===== src/rtl/a51_seq_pkg.sv =====
// rtl/a51_seq_pkg.sv - shared types and default lengths for the A5/1 sequencer
//
// Contents:
//   state_t          FSM state encoding, also driven out on the stage port
//   KEY_BITS         default serial key length
//   FRAME_BITS       default serial frame-number length
//   MIX_CYCLES       default number of discarded majority-clocked cycles
//   OUT_BITS         default keystream length per session
//   CNT_W            default phase counter width
//   at_last()        terminal-count helper used when sizing compare values

package a51_seq_pkg;

  localparam int KEY_BITS   = 64;
  localparam int FRAME_BITS = 22;
  localparam int MIX_CYCLES = 100;
  localparam int OUT_BITS   = 128;
  localparam int CNT_W      = 10;

  typedef enum logic [2:0] {
    ST_IDLE  = 3'd0,
    ST_CLR   = 3'd1,
    ST_KEY   = 3'd2,
    ST_FRAME = 3'd3,
    ST_MIX   = 3'd4,
    ST_OUT   = 3'd5,
    ST_DONE  = 3'd6
  } state_t;

  // Counters compare against (length - 1), so the last cycle of a phase is
  // recognised while the counter still holds a value inside its range.
  function automatic int at_last(input int len);
    return len - 1;
  endfunction

endpackage


===== src/rtl/a51_phase_counter.sv =====
// rtl/a51_phase_counter.sv - up-counter with sync clear, enable and terminal flag
//
// Ports:
//   clk       in   rising-edge clock
//   reset     in   synchronous active-high reset, forces count to zero
//   clr       in   synchronous clear, wins over en
//   en        in   increment by one
//   limit     in   terminal value compared against the current count
//   cnt       out  current count
//   at_limit  out  high while cnt == limit

module a51_phase_counter #(
  parameter int W = 10
) (
  input  logic         clk,
  input  logic         reset,
  input  logic         clr,
  input  logic         en,
  input  logic [W-1:0] limit,
  output logic [W-1:0] cnt,
  output logic         at_limit
);

  always_ff @(posedge clk) begin
    if (reset || clr) begin
      cnt <= '0;
    end else if (en) begin
      cnt <= cnt + 1'b1;
    end
  end

  assign at_limit = (cnt == limit);

endmodule


===== src/rtl/a51_sequencer.sv =====
// rtl/a51_sequencer.sv - FSM sequencing the A5/1 keystream generator datapath
//
// Ports:
//   clk        in   rising-edge clock
//   reset      in   synchronous active-high reset
//   start      in   session request, honoured only in IDLE
//   abort      in   synchronous cancel, returns to IDLE from any state
//   key        in   session key, loaded LSB first
//   frame      in   frame number, loaded LSB first after the key
//   ks_ready   in   collector accepts the current keystream bit
//   lfsr_clr   out  one-cycle clear of all three LFSRs
//   load_en    out  clock all LFSRs unconditionally during KEY/FRAME
//   load_bit   out  bit XORed into every LFSR feedback while load_en=1
//   mix_en     out  majority clocking enable (MIX, and OUT on a transfer)
//   ks_valid   out  datapath output bit is valid
//   out_idx    out  keystream bits transferred so far
//   stage      out  encoded current state
//   busy       out  state != IDLE
//   done       out  one-cycle pulse after the final transfer
//   depleted   out  high from done until next accepted start, reset or abort

module a51_sequencer
  import a51_seq_pkg::*;
#(
  parameter int KEY_BITS   = a51_seq_pkg::KEY_BITS,
  parameter int FRAME_BITS = a51_seq_pkg::FRAME_BITS,
  parameter int MIX_CYCLES = a51_seq_pkg::MIX_CYCLES,
  parameter int OUT_BITS   = a51_seq_pkg::OUT_BITS,
  parameter int CNT_W      = a51_seq_pkg::CNT_W
) (
  input  logic                  clk,
  input  logic                  reset,
  input  logic                  start,
  input  logic                  abort,
  input  logic [KEY_BITS-1:0]   key,
  input  logic [FRAME_BITS-1:0] frame,
  input  logic                  ks_ready,
  output logic                  lfsr_clr,
  output logic                  load_en,
  output logic                  load_bit,
  output logic                  mix_en,
  output logic                  ks_valid,
  output logic [CNT_W-1:0]      out_idx,
  output logic [2:0]            stage,
  output logic                  busy,
  output logic                  done,
  output logic                  depleted
);

  localparam int KEY_IW   = $clog2(KEY_BITS);
  localparam int FRAME_IW = $clog2(FRAME_BITS);

  localparam logic [CNT_W-1:0] KEY_LAST   = CNT_W'(at_last(KEY_BITS));
  localparam logic [CNT_W-1:0] FRAME_LAST = CNT_W'(at_last(FRAME_BITS));
  localparam logic [CNT_W-1:0] MIX_LAST   = CNT_W'(at_last(MIX_CYCLES));
  localparam logic [CNT_W-1:0] OUT_LAST   = CNT_W'(at_last(OUT_BITS));

  state_t           state;
  logic [CNT_W-1:0] cnt;
  logic [CNT_W-1:0] cnt_limit;
  logic             cnt_en;
  logic             cnt_clr;
  logic             cnt_last;
  logic             idx_last;
  logic             in_out;
  logic             xfer;

  // ---------------------------------------------------------------------------
  // Shared phase counter: runs through KEY, FRAME and MIX, cleared on every
  // phase exit so each phase starts counting from zero.
  // ---------------------------------------------------------------------------
  always_comb begin
    cnt_limit = '1;
    case (state)
      ST_KEY:   cnt_limit = KEY_LAST;
      ST_FRAME: cnt_limit = FRAME_LAST;
      ST_MIX:   cnt_limit = MIX_LAST;
      default:  cnt_limit = '1;
    endcase
  end

  assign cnt_en  = (state == ST_KEY) || (state == ST_FRAME) || (state == ST_MIX);
  assign cnt_clr = !cnt_en || cnt_last || abort;

  a51_phase_counter #(
    .W (CNT_W)
  ) u_phase_cnt (
    .clk      (clk),
    .reset    (reset),
    .clr      (cnt_clr),
    .en       (cnt_en),
    .limit    (cnt_limit),
    .cnt      (cnt),
    .at_limit (cnt_last)
  );

  // ---------------------------------------------------------------------------
  // Keystream index: cleared only by CLR so it keeps OUT_BITS (or the count
  // at an abort) visible to the controller until the next session starts.
  // ---------------------------------------------------------------------------
  assign in_out = (state == ST_OUT);
  assign xfer   = in_out && ks_ready;

  a51_phase_counter #(
    .W (CNT_W)
  ) u_out_cnt (
    .clk      (clk),
    .reset    (reset),
    .clr      (state == ST_CLR),
    .en       (xfer),
    .limit    (OUT_LAST),
    .cnt      (out_idx),
    .at_limit (idx_last)
  );

  // ---------------------------------------------------------------------------
  // FSM. Priority: reset, then abort, then the normal phase progression.
  // ---------------------------------------------------------------------------
  always_ff @(posedge clk) begin
    if (reset) begin
      state    <= ST_IDLE;
      depleted <= 1'b0;
    end else if (abort) begin
      // Abort also suppresses a start presented in the same IDLE cycle.
      state    <= ST_IDLE;
      depleted <= 1'b0;
    end else begin
      case (state)
        ST_IDLE: begin
          if (start) begin
            state    <= ST_CLR;
            depleted <= 1'b0;
          end
        end
        ST_CLR:   state <= ST_KEY;
        ST_KEY:   if (cnt_last) state <= ST_FRAME;
        ST_FRAME: if (cnt_last) state <= ST_MIX;
        ST_MIX:   if (cnt_last) state <= ST_OUT;
        ST_OUT:   if (xfer && idx_last) state <= ST_DONE;
        ST_DONE: begin
          state    <= ST_IDLE;
          depleted <= 1'b1;
        end
        default:  state <= ST_IDLE;
      endcase
    end
  end

  // ---------------------------------------------------------------------------
  // Output decode. Everything follows registered state/counters except mix_en,
  // which must track ks_ready so the LFSRs advance only on an accepted bit.
  // ---------------------------------------------------------------------------
  assign lfsr_clr = (state == ST_CLR);
  assign load_en  = (state == ST_KEY) || (state == ST_FRAME);
  assign load_bit = ((state == ST_KEY)   && key[cnt[KEY_IW-1:0]]) ||
                    ((state == ST_FRAME) && frame[cnt[FRAME_IW-1:0]]);
  assign mix_en   = (state == ST_MIX) || xfer;
  assign ks_valid = in_out;
  assign stage    = state;
  assign busy     = (state != ST_IDLE);
  assign done     = (state == ST_DONE);

endmodule

===== config.mk =====
export PLATFORM = ihp-sg13g2
export DESIGN_NAME = a51_sequencer
export DESIGN_NICKNAME = d
export VERILOG_FILES = /design/src/rtl/a51_seq_pkg.sv /design/src/rtl/a51_phase_counter.sv /design/src/rtl/a51_sequencer.sv
export SDC_FILE = /design/constraint.sdc
export NUM_CORES = 1
export LEC_CHECK = 0
export ABC_AREA = 1
export BUFFER_PORTS_ARGS = -buffer_cell sg13g2_buf_2
export CAP_MARGIN = 20
export CORE_MARGIN = 20
export CORE_UTILIZATION = 35
export DETAILED_ROUTE_END_ITERATION = 10
export PLACE_DENSITY = 0.68
export SYNTH_ARGS = -nofsm -noshare
export SYNTH_HDL_FRONTEND = slang
export SYNTH_SLANG_ARGS = --single-unit

===== constraint.sdc =====
create_clock -name clk -period 1.4 [get_ports clk]
set_input_delay 0.14 -clock clk [delete_from_list [all_inputs] [get_ports clk]]
set_output_delay 0.14 -clock clk [all_outputs]
set_load 0.05 [all_outputs]

Yosys cells after proc, flatten, opt, wreduce, memory -nomap -nowiden
Index checks and enable logic that the tools add are counted.
{"block": "word_totals", "register_bits": 24, "input_bits": 91, "out_inout_bits": 21, "elab_cells": 53}
{"block": "op_classes", "add_sub_neg": 2, "n_lt_le_gt_ge": 2, "n_eq_ne": 13, "mux": 13, "n_reduce_logical": 19}
{"operator": "case mux 10 bit (3 select lines)", "count": 1}
{"operator": "adder 10 x 1 -> 10 bit, second input constant", "count": 2}
{"operator": "case mux 3 bit (6 select lines)", "count": 1}
{"operator": "2-to-1 mux 3 bit", "count": 5}
{"operator": "== test 10 bit", "count": 1}
{"operator": "== test 10 x 7 -> 1 bit, second input constant", "count": 1}
{"operator": "== test 3 bit, second input constant", "count": 3}
{"operator": "logical OR 1 bit", "count": 8}
{"operator": "inequality test 2 bit, second input constant", "count": 4}
{"operator": "< comparator 6 x 7 -> 1 bit, second input constant", "count": 1}
{"operator": "binary-select mux 1 bit (select 6 bit)", "count": 1}
{"operator": "== test 3 x 2 -> 1 bit, second input constant", "count": 2}
{"operator": "< comparator 5 x 6 -> 1 bit, second input constant", "count": 1}
{"operator": "binary-select mux 1 bit (select 5 bit)", "count": 1}
{"operator": "AND reduction 5 bit", "count": 1}
{"operator": "logical AND 1 bit", "count": 4}
{"operator": "== test 3 x 1 -> 1 bit, second input constant", "count": 1}
{"operator": "logical NOT 3 bit", "count": 1}
{"operator": "2-to-1 mux 1 bit", "count": 3}
{"operator": "nonzero test 3 bit", "count": 1}
{"operator": "inequality test 2 x 1 -> 1 bit, second input constant", "count": 1}
{"operator": "case mux 1 bit (2 select lines)", "count": 1}
{"operator": "AND reduction 2 bit", "count": 1}
{"operator": "nonzero test 2 bit", "count": 1}
{"operator": "2 further kinds", "count": 2}

Longest topological paths before layout
Gate-level depths: netlist of run 1.
{"block": "logic_depth", "ltp_word": 7, "ltp_mapped": 13, "ltp_nobuf": 13}

Modules after synthesis
Synthesis of run 1 repeated with hierarchy kept, for this count alone.
{"block": "unflattened", "cells_unflattened": 383, "hier_area_um2": 4586.8}
{"mod": "a51_sequencer", "instances": 1, "cells_each": 253, "area_each_um2": 2514.7}
{"mod": "a51_phase_counter", "instances": 2, "cells_each": 65, "area_each_um2": 1036.0}

Worst setup path before layout of run 1
OpenSTA, ideal clock, no wires.
{"block": "synth_path", "kind": "reg-to-reg", "start": "register state[1], in the netlist stage[1]", "end": "register state[1], in the netlist stage[1]", "setup_ns": 0.121, "arrival_ns": 1.417, "slack_ns": -0.138, "path_stages_with_launch": 12, "synth_period_minus_slack_ns": 1.538, "path_cell_list": "dfrbpq_1 -> inv_2 -> nor2_2 -> nand2_1 -> xnor2_1 -> nand2_1 -> nor2_1 -> nand2_1 -> nand2_1 -> nand2_1 -> nand2_1 -> nor2b_1"}
{"block": "synth_via", "elab_chain_cells": 5, "elab_cells_between_ends": 17}
{"element": "from (decl)", "line": "a51_sequencer.sv:58", "text": "state_t state;"}
{"element": "from (signal assigned)", "line": "a51_sequencer.sv:121", "text": "state <= ST_IDLE;"}
{"element": "from (signal assigned)", "line": "a51_sequencer.sv:125", "text": "state <= ST_IDLE;"}
{"element": "from (signal assigned)", "line": "a51_sequencer.sv:131", "text": "state <= ST_CLR;"}
{"element": "== test 3 bit, or another cell as far along", "line": "a51_sequencer.sv:74, a51_sequencer.sv:128"}
{"element": "case mux 10 bit (3 select lines) / logical AND 1 bit (equally long branches)", "line": "a51_sequencer.sv:74, a51_sequencer.sv:102"}
{"element": "== test 10 bit / logical AND 1 bit (equally long branches)", "line": "a51_phase_counter.sv:32, a51_sequencer.sv:139"}
{"element": "inequality test 2 bit (no source line) / inequality test 2 x 1 -> 1 bit (equally long branches)"}
{"element": "AND reduction 5 bit (no source line)"}
Several ways; a longest one is shown, not always the timed one.
A chain may end at the register's enable or synchronous reset.

Final worst setup path of run 1
{"block": "layout_path", "start": "register u_phase_cnt.cnt[0]", "end": "output load_bit"}
{"block": "layout_via", "elab_chain_cells": 4, "elab_cells_between_ends": 7}
{"element": "from (decl)", "line": "a51_phase_counter.sv:20", "text": "output logic [W-1:0] cnt,"}
{"element": "from (signal assigned)", "line": "a51_phase_counter.sv:28", "text": "cnt <= cnt + 1'b1;"}
{"element": "binary-select mux 1 bit (select 6 bit) / binary-select mux 1 bit (select 5 bit) (equally long branches)", "line": "a51_sequencer.sv:155, a51_sequencer.sv:156"}
{"element": "2-to-1 mux 1 bit, on equally long branches", "line": "a51_sequencer.sv:155, a51_sequencer.sv:156"}
{"element": "logical AND 1 bit, on equally long branches", "line": "a51_sequencer.sv:155, a51_sequencer.sv:156"}
{"element": "logical OR 1 bit *", "line": "a51_sequencer.sv:155", "text": "assign load_bit = ((state == ST_KEY) && key[cnt[KEY_IW-1:0]]) ||"}
{"element": "to (decl)", "line": "a51_sequencer.sv:40", "text": "output logic load_bit,"}
Every way passes the cells marked *; elsewhere a longest branch is shown, timed or not. The select of a mux whose other input is x is not followed.

==> results by group, run 1 <==
Outcome
  – Status: complete, but fails checks
  – Failing checks: setup timing

CTS
  – CTS root buffer: buf_4
  – CTS sink cnt: 24
  – Hold buffers post-CTS: 0
  – CTS buffer count: 5
  – Worst skew pair latency: 0.20 ns
  – Clock tree buffer depth: 2
  – CTS H-Tree Depth: 2
  – CTS tree: built
  – CTS clk-pin slew, worst paths: around 0.05 ns

Pwr
  – Worst vdd ir: about 5.5 mV
  – Clk network pwr share: about a fifth
  – Sw Pwr: between 300 and 400 uW
  – Power, Total: roughly 1600 uW
  – Share of power burned in registers: 58.0%
  – Sw Ratio: between 20 and 25%
  – Internal power: 1280 uW
  – Combinational Power Share: a little under a quarter
  – Pwr dens: roughly 280 nW/um^2
  – Static Leakage: about 0.34 uW

GRT
  – Final global-route overflow total: 0
  – Vias in the first global route: roughly 2,900
  – First-pass GRT wire length: about 18 mm
  – Antenna violations before repair: 0
  – Total GRT Usage: 7.091%
  – Largest net degree at the start of global routing: 9

Layout
  – Area Growth Syn to Fin: 44.40%
  – Share of cells above drive strength 1: 35.10%
  – # fillers: 693
  – Final net count: ~640
  – Ant diodes: 0

Timing
  – Total negative slack: -0.1180 ns
  – FMAX: around 680 MHz
  – # setup viols final: 3
  – Final hold slack: about 0.16 ns
  – Final Skew: around 0.003 ns
  – Tcrit/Tclk final: 105.5%
  – Fin crit period: between 1 and 1.5 ns
  – Final Hold Fails: 0
  – RSZ-0062 raised after global routing: yes
  – Max-fanout violation count: 0
  – Slew @ Worst Pin: around 0.19 ns
  – Max transition margin: 92.27%
  – Fin. max-slew vios: 0
  – Setup ws final: -0.07646 ns

Drt
  – Initial DRC count: 85
  – DRC: 0
  – WL Metal2: a little under 6 mm
  – Routed vias: between 2,000 and 3,000
  – WL final: about 12 mm
  – WL Metal4: about 270 microns
  – Drt wl/cell: 21.72 microns
  – Antenna Nets Post-Route: 0
  – Metal3 routed WL: 5.719 mm
  – Vias per cell: about 5.2
  – Drt pass-1 iters: 4

Worst setup path
  – Worst setup SP type: flip-flop
  – CP endpoint kind: output port
  – Reg-to-reg slack, setup: -0.03 ns
  – Setup CP Type: reg -> out
  – Top fanout value on the critical path: 8
  – CP required: ~1.3 ns
  – Reg2reg end: u_phase_cnt.cnt[8]$_SDFFE_PP0P_
  – Cell count of the worst reg-to-reg path: 12
  – Reg2reg start: u_phase_cnt.cnt[0]$_SDFFE_PP0P_
  – Worst EP arrival: between 1 and 1.5 ns

Logic synthesis
  – Largest family of logic cells by synthesized area: simple AND/OR/NAND/NOR gates
  – Syn_area_per_cell: around 11 sq um
  – Post-synthesis compound-gate area fraction: 5.992%
  – Yosys reg bits: 24
  – Yosys cell types: 27
  – Simple-Gate Fraction of Synth Area: between 50 and 60%
  – Mapped cell area: between 4000 and 5000 sq um
  – Xor and xnor area share after synthesis: less than 1%
  – Mux contribution to synthesized area: 0%
  – Synth Instances: 377
  – Yosys warnings: 1
  – Sequential share of the synthesized area: around 29%

Die
  – Core area: about 11,000 sq um
  – Initial Util: roughly 37%
  – Die W: between 100 and 150 microns
  – TAP cells: 0
  – Row cnt: 27
  – Die H: approximately 150 microns
  – Die area: 21,920 sq um
  – Ports: between 100 and 150

Hold path
  – Hold depth: 4
  – HP Class: in -> reg
  – Hold EP: u_out_cnt.cnt[9]$_SDFFE_PP0P_
  – Hold path start: reset

Placed design
  – Setup WS pre-CTS: about 0.0078 ns
  – Hpwl dp: just under 10 mm
  – Gpl congestion: around 0.6
  – I/O Buffers: 111

Flow run
  – Max-Cap Viols: 0
-- placed cells by master (no fill, tap or decap) --
cell	n
buf_2	117
nand2_1	79
nor2_1	42
inv_1	32
nand3_1	31
nand2b_1	29
nor2b_1	24
tiehi	24
nor3_1	20
nand2_2	19
dfrbpq_1	19
buf_1	18
buf_8	13
nor2_2	12
o21ai_1	12
a21oi_1	10
buf_4	10
inv_2	6
nor3_2	5
dfrbpq_2	5
a22oi_1	3
nor4_1	3
nor2b_2	3
inv_4	2
nand3b_1	2
xnor2_1	2
nand4_1	2
and3_1	2
a21o_1	1
-- logic make-up (layout without fill, tap and decap cells) --
logic type	after synthesis	after routing
AOI/OAI and AO/OA	26	26
other	1	24
buffers and inverters	51	198
xor gates and xnor gates	2	2
DFF	24	24
and+or+nand+nor	273	273
-- per-stage QoR --
step                      instances  util [%]  instance area [sq um]
final                           547     53.77                   5900
after global routing            547     53.77                   5900
after CTS                       540     52.13                   5721
after detailed placement        526     49.49                   5431
after global placement          526     49.49                   5431
after floorplan                 400         -                   4255
-- state kept, by name, summed over array words and instances (netlist names) --
name	count
u_out_cnt.cnt	10
stage	3
depleted	1
u_phase_cnt.cnt	10
-- cell usage after synthesis (all sizes together) --
library cell / instances / area share [%]
a21o: 1 / 0.31
a21oi: 10 / 2.2
a22oi: 3 / 0.80
and3: 2 / 0.62
buf: 11 / 2.4
dfrbpq: 24 / 29
inv: 40 / 5.6
nand2: 98 / 18
nand2b: 29 / 6.4
nand3: 31 / 6.9
nand3b: 2 / 0.62
nand4: 2 / 0.53
nor2: 54 / 10
nor2b: 27 / 6.3
nor3: 25 / 6.1
nor4: 3 / 0.80
o21ai: 12 / 2.7
tiehi: 1 / 0.18
xnor2: 2 / 0.71
-- power by group through the flow --
| stage | sequential, uW | clock (uW) | combinational [uW] |
|---|---|---|---|
| floorplan | 974 | 0 | 189 |
| global placement | 961 | 0 | 344 |
| detailed placement | 962 | 0 | 345 |
| CTS | 950 | 319 | 361 |
| finish | 952 | 312 | 378 |
| global route | 951 | 345 | 411 |
-- final cells by class --
type | instances | area [sq um] | area share [%]
Clock buffer | 8 | 94.35 | 1.599
Inverter | 40 | 239.5 | 4.059
Multi-Input combinational cell | 301 | 2658 | 45.05
Sequential cell | 24 | 1185 | 20.08
Tie cell | 24 | 174.2 | 2.952
Timing Repair Buffer | 150 | 1550 | 26.26
-- worst max-delay path by stage --
| stage | startpoint | end | slack (ns) | cells after the start |
|---|---|---|---|---|
| final | u_phase_cnt.cnt[0]$_SDFFE_PP0P_ | load_bit | -0.08 | 13 |
| after global routing | u_phase_cnt.cnt[0]$_SDFFE_PP0P_ | load_bit | -0.20 | 13 |
| after CTS | u_phase_cnt.cnt[0]$_SDFFE_PP0P_ | load_bit | -0.06 | 13 |
| after detailed placement | u_phase_cnt.cnt[0]$_SDFFE_PP0P_ | load_bit | 0.008 | 11 |
| after global placement | u_phase_cnt.cnt[0]$_SDFFE_PP0P_ | load_bit | 0.04 | 9 |
| after floorplan | stage[2]$_SDFFE_PP0P_ | stage[2]$_SDFFE_PP0P_ | -0.06 | 10 |
-- timing repair --
item                       4_1_cts  5_1_grt
setup buffers                    6        7
setup endpoints to repair        1       10
resized for setup               31       29
pin swaps                       16       17
hold endpoints to repair         0        0
-- layer usage --
metal   GRT usage [%]  vias up  share of wire (%)
Metal1              -     1527                  -
Metal2          17.03     1247                 50
Metal3          11.93       56                 48
Metal4              0        0                2.3
Metal5              0        -                  0
-- critical path, cell delays in order, from the launching register on --
cell and delay (ns):
dfrbpq_2 0.24, inv_4 0.05, buf_8 0.09, buf_8 0.08
nand2_1 0.03, nand3_1 0.09, nand2_2 0.07, nand2_2 0.06
nand2_1 0.04, nand3_1 0.08, nand3_1 0.06, nand3_1 0.10
nand2_2 0.05, buf_8 0.09
No activity file was read; power rests on OpenSTA's default activity.
==> inputs of run 2 (changes only) <==
--- a/config.mk
+++ b/config.mk
@@ -11,6 +11,7 @@
 export CORE_MARGIN = 20
 export CORE_UTILIZATION = 35
 export DETAILED_ROUTE_END_ITERATION = 10
+export GPL_TIMING_DRIVEN = 0
 export PLACE_DENSITY = 0.68
 export SYNTH_ARGS = -nofsm -noshare
 export SYNTH_HDL_FRONTEND = slang
==> results by group, run 2 (same netlist as run 1, synthesis figures left out) <==
Layout
  – Finished Cell Area: 5835 sq um (was 5900 sq um)
  – Share of cells above drive strength 1: 32.30% (was 35.10%)
  – Commonest non-fill, non-tap cell in the layout: buf_2 (unchanged)
  – Final core utilization: 53.17% (was 53.77%)
  – # fillers: 689 (was 693)
  – Post-Layout Cell Count: 548 (was 547)
  – Ant diodes: 0 (unchanged)
  – Area Growth Syn to Fin: 42.81% (was 44.40%)
  – Multi-input gate area: 2625 sq um (was 2658 sq um)
  – Register Area: 1183 sq um (was 1185 sq um)
  – Final net count: 638 (was 637)
  – Most frequent cells in the layout: buf_2 (115), nand2_1 (83), nor2_1 (43) (was buf_2 (117), nand2_1 (79), nor2_1 (42))

Hold path
  – HP Class: in -> reg (unchanged)

Pwr
  – Worst vdd ir: 6.645 mV (was 5.532 mV)
  – Static Leakage: 0.3477 uW (was 0.3431 uW)
  – Pwr dens: 279.9 nW/um^2 (was 278.3 nW/um^2)
  – Combinational Power Share: 22.7% (was 23.0%)
  – Internal power: 1274 uW (was 1280 uW)
  – Sw Ratio: 21.98% (was 22.04%)
  – Sw Pwr: 359.0 uW (was 362.0 uW)
  – Power, Total: 1633 uW (was 1642 uW)
  – Clk network pwr share: 19.2% (was 19.0%)
  – Share of power burned in registers: 58.2% (was 58.0%)

Die
  – Die W: 148.0 microns (unchanged)
  – Die area: 21,920 sq um (unchanged)
  – Ports: 112 (unchanged)
  – Core area: 10,970 sq um (unchanged)
  – TAP cells: 0 (unchanged)
  – Initial Util: 37.24% (unchanged)
  – Die H: 148.0 microns (unchanged)
  – Row cnt: 27 (unchanged)

Placed design
  – Gpl congestion: 0.5862 (was 0.6013)
  – DP Area: 5356 sq um (was 5431 sq um)
  – Setup WS pre-CTS: -0.5243 ns (was 0.007829 ns)
  – # placed instances: 524 (was 526)
  – I/O Buffers: 111 (unchanged)
  – Hpwl dp: 10.03 mm (was 9.892 mm)

CTS
  – CTS clk-pin slew, worst paths: 0.05 ns (about the same)
  – CTS tree: built (unchanged)
  – CTS buffer count: 5 (unchanged)
  – CTS sink cnt: 24 (unchanged)
  – CTS root buffer: buf_4 (unchanged)
  – Clock tree buffer depth: 2 (unchanged)
  – Worst skew pair latency: 0.20 ns (about the same)
  – CTS H-Tree Depth: 2 (unchanged)

Worst setup path
  – Crit-path cells: buf_8, buf_16, nand2_2, buf_1, buf_1, buf_1, nor2b_1, a21oi_1, nand2_1, nand2_1, nand2_1, nand3_1, nand3_1, nand3_1, nand2_2, buf_8 (was inv_4, buf_8, buf_8, nand2_1, nand3_1, nand2_2, nand2_2, nand2_1, nand3_1, nand3_1, nand3_1, nand2_2, buf_8)
  – CP required: 1.26 ns (about the same)
  – CP endpoint kind: output port (unchanged)
  – Critical-path top delay cell: dfrbpq_1 (was dfrbpq_2)
  – Largest stage delay, worst path: 0.20 ns (was 0.24 ns)
  – Setup CP Type: reg -> out (unchanged)
  – Top fanout value on the critical path: 5 (was 8)
  – Worst EP arrival: 1.49 ns (was 1.34 ns)
  – Worst setup SP type: flip-flop (unchanged)
  – Cell family with the largest share of critical-path delay: simple AND/OR/NAND/NOR gates (unchanged)
  – Worst Path Buf+Inv: 6 (was 4)

Timing
  – Max-fanout violation count: 0 (unchanged)
  – Slew @ Worst Pin: 0.2128 ns (was 0.1938 ns)
  – Setup ws final: -0.2268 ns (was -0.07646 ns)
  – Final Hold Fails: 0 (unchanged)
  – Fin. max-slew vios: 0 (unchanged)
  – # setup viols final: 9 (was 3)
  – Max transition margin: 91.51% (was 92.27%)
  – Fin crit period: 1.627 ns (was 1.476 ns)
  – FMAX: 614.7 MHz (was 677.3 MHz)
  – Final Skew: 0.008409 ns (was 0.002946 ns)
  – Tcrit/Tclk final: 116.2% (was 105.5%)
  – RSZ-0062 raised after global routing: yes (unchanged)

Drt
  – Drt pass-1 iters: 6 (was 4)
  – Routed vias: 2,808 (was 2,830)
  – DRC: 0 (unchanged)
  – Drt wl/cell: 21.91 microns (was 21.72 microns)
  – WL final: 12.01 mm (was 11.88 mm)
  – Initial DRC count: 104 (was 85)
  – Antenna Nets Post-Route: 0 (unchanged)
  – Vias per cell: 5.124 (was 5.174)

GRT
  – Antenna violations before repair: 0 (unchanged)
  – First-pass GRT wire length: 17.88 mm (was 17.61 mm)
  – Final global-route overflow total: 0 (unchanged)
  – Largest net degree at the start of global routing: 9 (unchanged)
  – Vias in the first global route: 2,842 (was 2,887)
  – Total GRT Usage: 7.183% (was 7.091%)

Flow run
  – Max-Cap Viols: 0 (unchanged)

Outcome
  – Failing checks: setup timing (unchanged)
  – Status: complete, but fails checks (unchanged)
-- run 2: cell types whose count changed in the layout (fill, tap and decap cells not counted), moves of 2 or more --
cell     before  now
nor3_2        5    3
nor3_1       20   22
buf_1        18   23
nand2_1      79   83
inv_2         6    3
buf_4        10   12
buf_8        13    8
nand2_2      19   15
inv_1        32   35
buf_2       117  115
-- run 2: repair_timing --
action                     in CTS  in global routing
gates resized for setup        43                 15
pin swaps                       6                  9
setup buffers                   8                  8
setup endpoints to repair      12                 14
hold buffers                    0                  0
-- run 2: final cells by class --
cell class	count	share of cell area (%)
multi-input combinational	301	44.99
clock buffer	8	1.617
sequential	24	20.27
buffer	11	2.332
inverter	40	4.011
tie	24	2.985
timing repair buffer	140	23.79
-- run 2: metrics by stage --
| stage | TNS (ns) | hold slack [ns] |
|---|---|---|
| final | -0.3765 | 0.1649 |
| after global routing | -1.986 | 0.1590 |
| after CTS | -0.3019 | 0.1575 |
| after detailed placement | -1.696 | 0.3061 |
| after global placement | -0.1870 | 0.2922 |
| after floorplan | -0.8710 | 0.2752 |
-- run 2: per-layer routing --
metal	global-route usage, %	up-vias	wire (microns)
Metal4	0	0	152
Metal3	12.25	37	5883
Metal1	-	1525	-
Metal5	0	-	0
Metal2	17.03	1246	5969
-- run 2: worst paths after layout --
check	startpoint	endpoint	slack [ns]	cells after the start
setup / recovery	u_phase_cnt.cnt[0]$_SDFFE_PP0P_	load_bit	-0.23	16
hold / removal	reset	u_out_cnt.cnt[8]$_SDFFE_PP0P_	0.16	4
setup reg to reg	stage[1]$_SDFFE_PP0P_	u_phase_cnt.cnt[9]$_SDFFE_PP0P_	-0.03	11
hold reg to reg	u_phase_cnt.cnt[7]$_SDFFE_PP0P_	u_phase_cnt.cnt[7]$_SDFFE_PP0P_	0.32	2
-- run 2: tightest hold or removal path, cell delays in order --
cell     delay, ns
buf_2         0.06
nor2_1        0.06
o21ai_1       0.05
nor2b_1       0.03
-- run 2: power groups by stage --
stage                     sequential (uW)  combinational [uW]  clock, uW
final                                 950                 370        314
after global routing                  949                 400        353
after CTS                             949                 363        324
after detailed placement              962                 340          0
after global placement                962                 331          0
after floorplan                       974                 189          0
==> inputs of run 3 (changes only) <==
--- a/config.mk
+++ b/config.mk
@@ -13,6 +13,7 @@
 export DETAILED_ROUTE_END_ITERATION = 10
 export GPL_TIMING_DRIVEN = 0
 export PLACE_DENSITY = 0.68
+export SETUP_SLACK_MARGIN = 0.15
 export SYNTH_ARGS = -nofsm -noshare
 export SYNTH_HDL_FRONTEND = slang
 export SYNTH_SLANG_ARGS = --single-unit
==> results by group, run 3 (same netlist as run 1, synthesis figures left out) <==
Outcome
  – Status: complete, but fails checks (unchanged)
  – Failing checks: setup timing (unchanged)

Drt
  – Metal3 routed WL: 5.818 mm (was 5.883 mm)
  – Routed vias: 2,895 (was 2,808)
  – Antenna Nets Post-Route: 0 (unchanged)
  – Drt wl/cell: 21.21 microns (was 21.91 microns)
  – WL Metal2: 6.399 mm (was 5.969 mm)
  – DRC: 0 (unchanged)
  – WL Metal4: 124 microns (was 152 microns)
  – Vias per cell: 4.974 (was 5.124)
  – Initial DRC count: 64 (was 104)
  – Drt pass-1 iters: 4 (was 6)
  – WL final: 12.34 mm (was 12.01 mm)

Pwr
  – Pwr dens: 268.2 nW/um^2 (was 279.9 nW/um^2)
  – Static Leakage: 0.3323 uW (was 0.3477 uW)
  – Sw Ratio: 22.22% (was 21.98%)
  – Share of power burned in registers: 56.5% (was 58.2%)
  – Sw Pwr: 372.9 uW (was 359.0 uW)
  – Worst vdd ir: 4.308 mV (was 6.645 mV)
  – Power, Total: 1678 uW (was 1633 uW)
  – Combinational Power Share: 24.7% (was 22.7%)
  – Clk network pwr share: 18.8% (was 19.2%)
  – Internal power: 1305 uW (was 1274 uW)

Worst setup path
  – Reg2reg end: u_phase_cnt.cnt[7]$_SDFFE_PP0P_ (was u_phase_cnt.cnt[9]$_SDFFE_PP0P_)
  – Cell family with the largest share of critical-path delay: buffers and inverters (was simple AND/OR/NAND/NOR gates)
  – Setup CP Type: reg -> out (unchanged)
  – CP endpoint kind: output port (unchanged)
  – Worst EP arrival: 1.50 ns (was 1.49 ns)
  – Worst setup SP type: flip-flop (unchanged)
  – Top fanout value on the critical path: 5 (unchanged)
  – Largest stage delay, worst path: 0.20 ns (about the same)
  – Worst Path Buf+Inv: 8 (was 6)
  – Reg-to-reg slack, setup: -0.18 ns (was -0.03 ns)
  – Critical-path top delay cell: dfrbpq_1 (unchanged)
  – Reg2reg start: u_phase_cnt.cnt[0]$_SDFFE_PP0P_ (was stage[1]$_SDFFE_PP0P_)
  – Crit. Startpoint: u_phase_cnt.cnt[0]$_SDFFE_PP0P_ (unchanged)
  – Cell mode on critical path: buf_8
  – CP required: 1.26 ns (about the same)
  – Crit-path cells: buf_8, buf_16, nand2_2, buf_8, nor2_2, buf_2, buf_1, buf_1, inv_1, nor2b_1, nor3_1, a21oi_1, nand3_1, nand2_2, buf_8 (was buf_8, buf_16, nand2_2, buf_1, buf_1, buf_1, nor2b_1, a21oi_1, nand2_1, nand2_1, nand2_1, nand3_1, nand3_1, nand3_1, nand2_2, buf_8)
  – Cell count of the worst reg-to-reg path: 18 (was 11)

Layout
  – Ant diodes: 0 (unchanged)
  – Most frequent cells in the layout: buf_2 (122), nand2_1 (75), buf_1 (46) (was buf_2 (115), nand2_1 (83), nor2_1 (43))
  – Share of cells above drive strength 1: 36.43% (was 32.30%)
  – Commonest non-fill, non-tap cell in the layout: buf_2 (unchanged)
  – Area Growth Syn to Fin: 53.15% (was 42.81%)
  – # fillers: 651 (was 689)
  – Final net count: 672 (was 638)

CTS
  – CTS tree: built (unchanged)
  – CTS clk-pin slew, worst paths: 0.05 ns (about the same)
  – Hold buffers post-CTS: 0 (unchanged)
  – Worst skew pair latency: 0.20 ns (about the same)
  – CTS sink cnt: 24 (unchanged)
  – CTS buffer count: 5 (unchanged)
  – CTS H-Tree Depth: 2 (unchanged)
  – Clock tree buffer depth: 2 (unchanged)
  – CTS root buffer: buf_4 (unchanged)

GRT
  – Antenna violations before repair: 0 (unchanged)
  – Largest net degree at the start of global routing: 9 (unchanged)
  – Total GRT Usage: 7.229% (was 7.183%)
  – Final global-route overflow total: 0 (unchanged)
  – Vias in the first global route: 2,905 (was 2,842)
  – First-pass GRT wire length: 17.99 mm (was 17.88 mm)

Flow run
  – Max-Cap Viols: 0 (unchanged)

Timing
  – Total negative slack: -1.175 ns (was -0.3765 ns)
  – Fin. max-slew vios: 0 (unchanged)
  – FMAX: 609.0 MHz (was 614.7 MHz)
  – Fin crit period: 1.642 ns (was 1.627 ns)
  – Slew @ Worst Pin: 0.2636 ns (was 0.2128 ns)
  – # setup viols final: 8 (was 9)
  – Max-fanout violation count: 0 (unchanged)
  – Final Hold Fails: 0 (unchanged)
  – Tcrit/Tclk final: 117.3% (was 116.2%)
  – Max transition margin: 89.49% (was 91.51%)
  – RSZ-0062 raised after global routing: yes (unchanged)
  – Final Skew: 0.005254 ns (was 0.008409 ns)
  – Setup ws final: -0.2420 ns (was -0.2268 ns)

Die
  – Die H: 148.0 microns (unchanged)
  – TAP cells: 0 (unchanged)
  – Initial Util: 37.24% (unchanged)
  – Ports: 112 (unchanged)
  – Row cnt: 27 (unchanged)
  – Core area: 10,970 sq um (unchanged)
  – Die area: 21,920 sq um (unchanged)
  – Die W: 148.0 microns (unchanged)

Hold path
  – Hold depth: 4 (unchanged)
  – Hold EP: u_out_cnt.cnt[8]$_SDFFE_PP0P_ (unchanged)
  – Hold path start: reset (unchanged)
  – HP Class: in -> reg (unchanged)

Placed design
  – Hpwl dp: 9.885 mm (was 10.03 mm)
  – Gpl congestion: 0.5882 (was 0.5862)
  – I/O Buffers: 111 (unchanged)
## run 3: cell types whose count changed in the layout (fill, tap and decap cells not counted), moves of 5 or more
| cell | delta |
|---|---|
| buf_1 | +23 |
| buf_2 | +7 |
| nand2_1 | -8 |
| nand2_2 | +8 |
| nor2_1 | -5 |
| nor2_2 | +5 |
| nor3_1 | -5 |
| nor3_2 | +5 |
## run 3: layout make-up
class	instances	area [sq um]	share of cell area [%]
Multi-Input combinational cell	301	2716	43.40
Timing Repair Buffer	174	1713	27.37
Sequential cell	24	1185	18.93
Inverter	40	239.5	3.827
Tie cell	24	174.2	2.783
Buffer	11	136.1	2.175
Clock buffer	8	94.35	1.508
## run 3: metrics by stage
step / util, % / instances / setup WS [ns] / hold WS, ns / area (sq um)
2_1_floorplan: - / 400 / 0.01831 / 0.2752 / 4282
3_3_place_gp: 48.20 / 511 / -0.2035 / 0.2918 / 5289
3_5_place_dp: 49.06 / 524 / -0.5080 / 0.2958 / 5383
4_1_cts: 54.40 / 564 / -0.2020 / 0.1574 / 5969
5_1_grt: 57.03 / 582 / -0.3384 / 0.1783 / 6258
6_report: 57.03 / 582 / -0.2420 / 0.1672 / 6258
## run 3: how the worst max path moves through the flow
stage / endpoint / depth (start not counted)
after floorplan: stage[0]$_SDFFE_PP0P_ / 11
after global placement: load_bit / 12
after detailed placement: load_bit / 16
after CTS: load_bit / 16
after global routing: load_bit / 16
final: load_bit / 15
## run 3: layer usage
layer	share of wire, %	GRT usage, %	vias up
Metal1	-	-	1591
Metal2	52	17.37	1272
Metal3	47	12.15	32
Metal4	1.0	0	0
Metal5	0	0	-
## run 3: power groups by stage
stage | Clock (uW) | Combinational [uW] | Sequential [uW]
2_1_floorplan | 0 | 192 | 977
3_3_place_gp | 0 | 335 | 964
3_5_place_dp | 0 | 342 | 964
4_1_cts | 325 | 384 | 949
5_1_grt | 352 | 447 | 948
6_report | 315 | 414 | 949
## run 3: tightest hold or removal path, cell delays in order
cell     delay (ns)
buf_2          0.06
nor2_1         0.06
o21ai_1        0.05
nor2b_1        0.03
## run 3: repair_timing
item                                    CTS  global route
resized for setup                        53            35
pin swaps                                20            20
setup buffers                            32            18
endpoints found under the setup margin   15            16
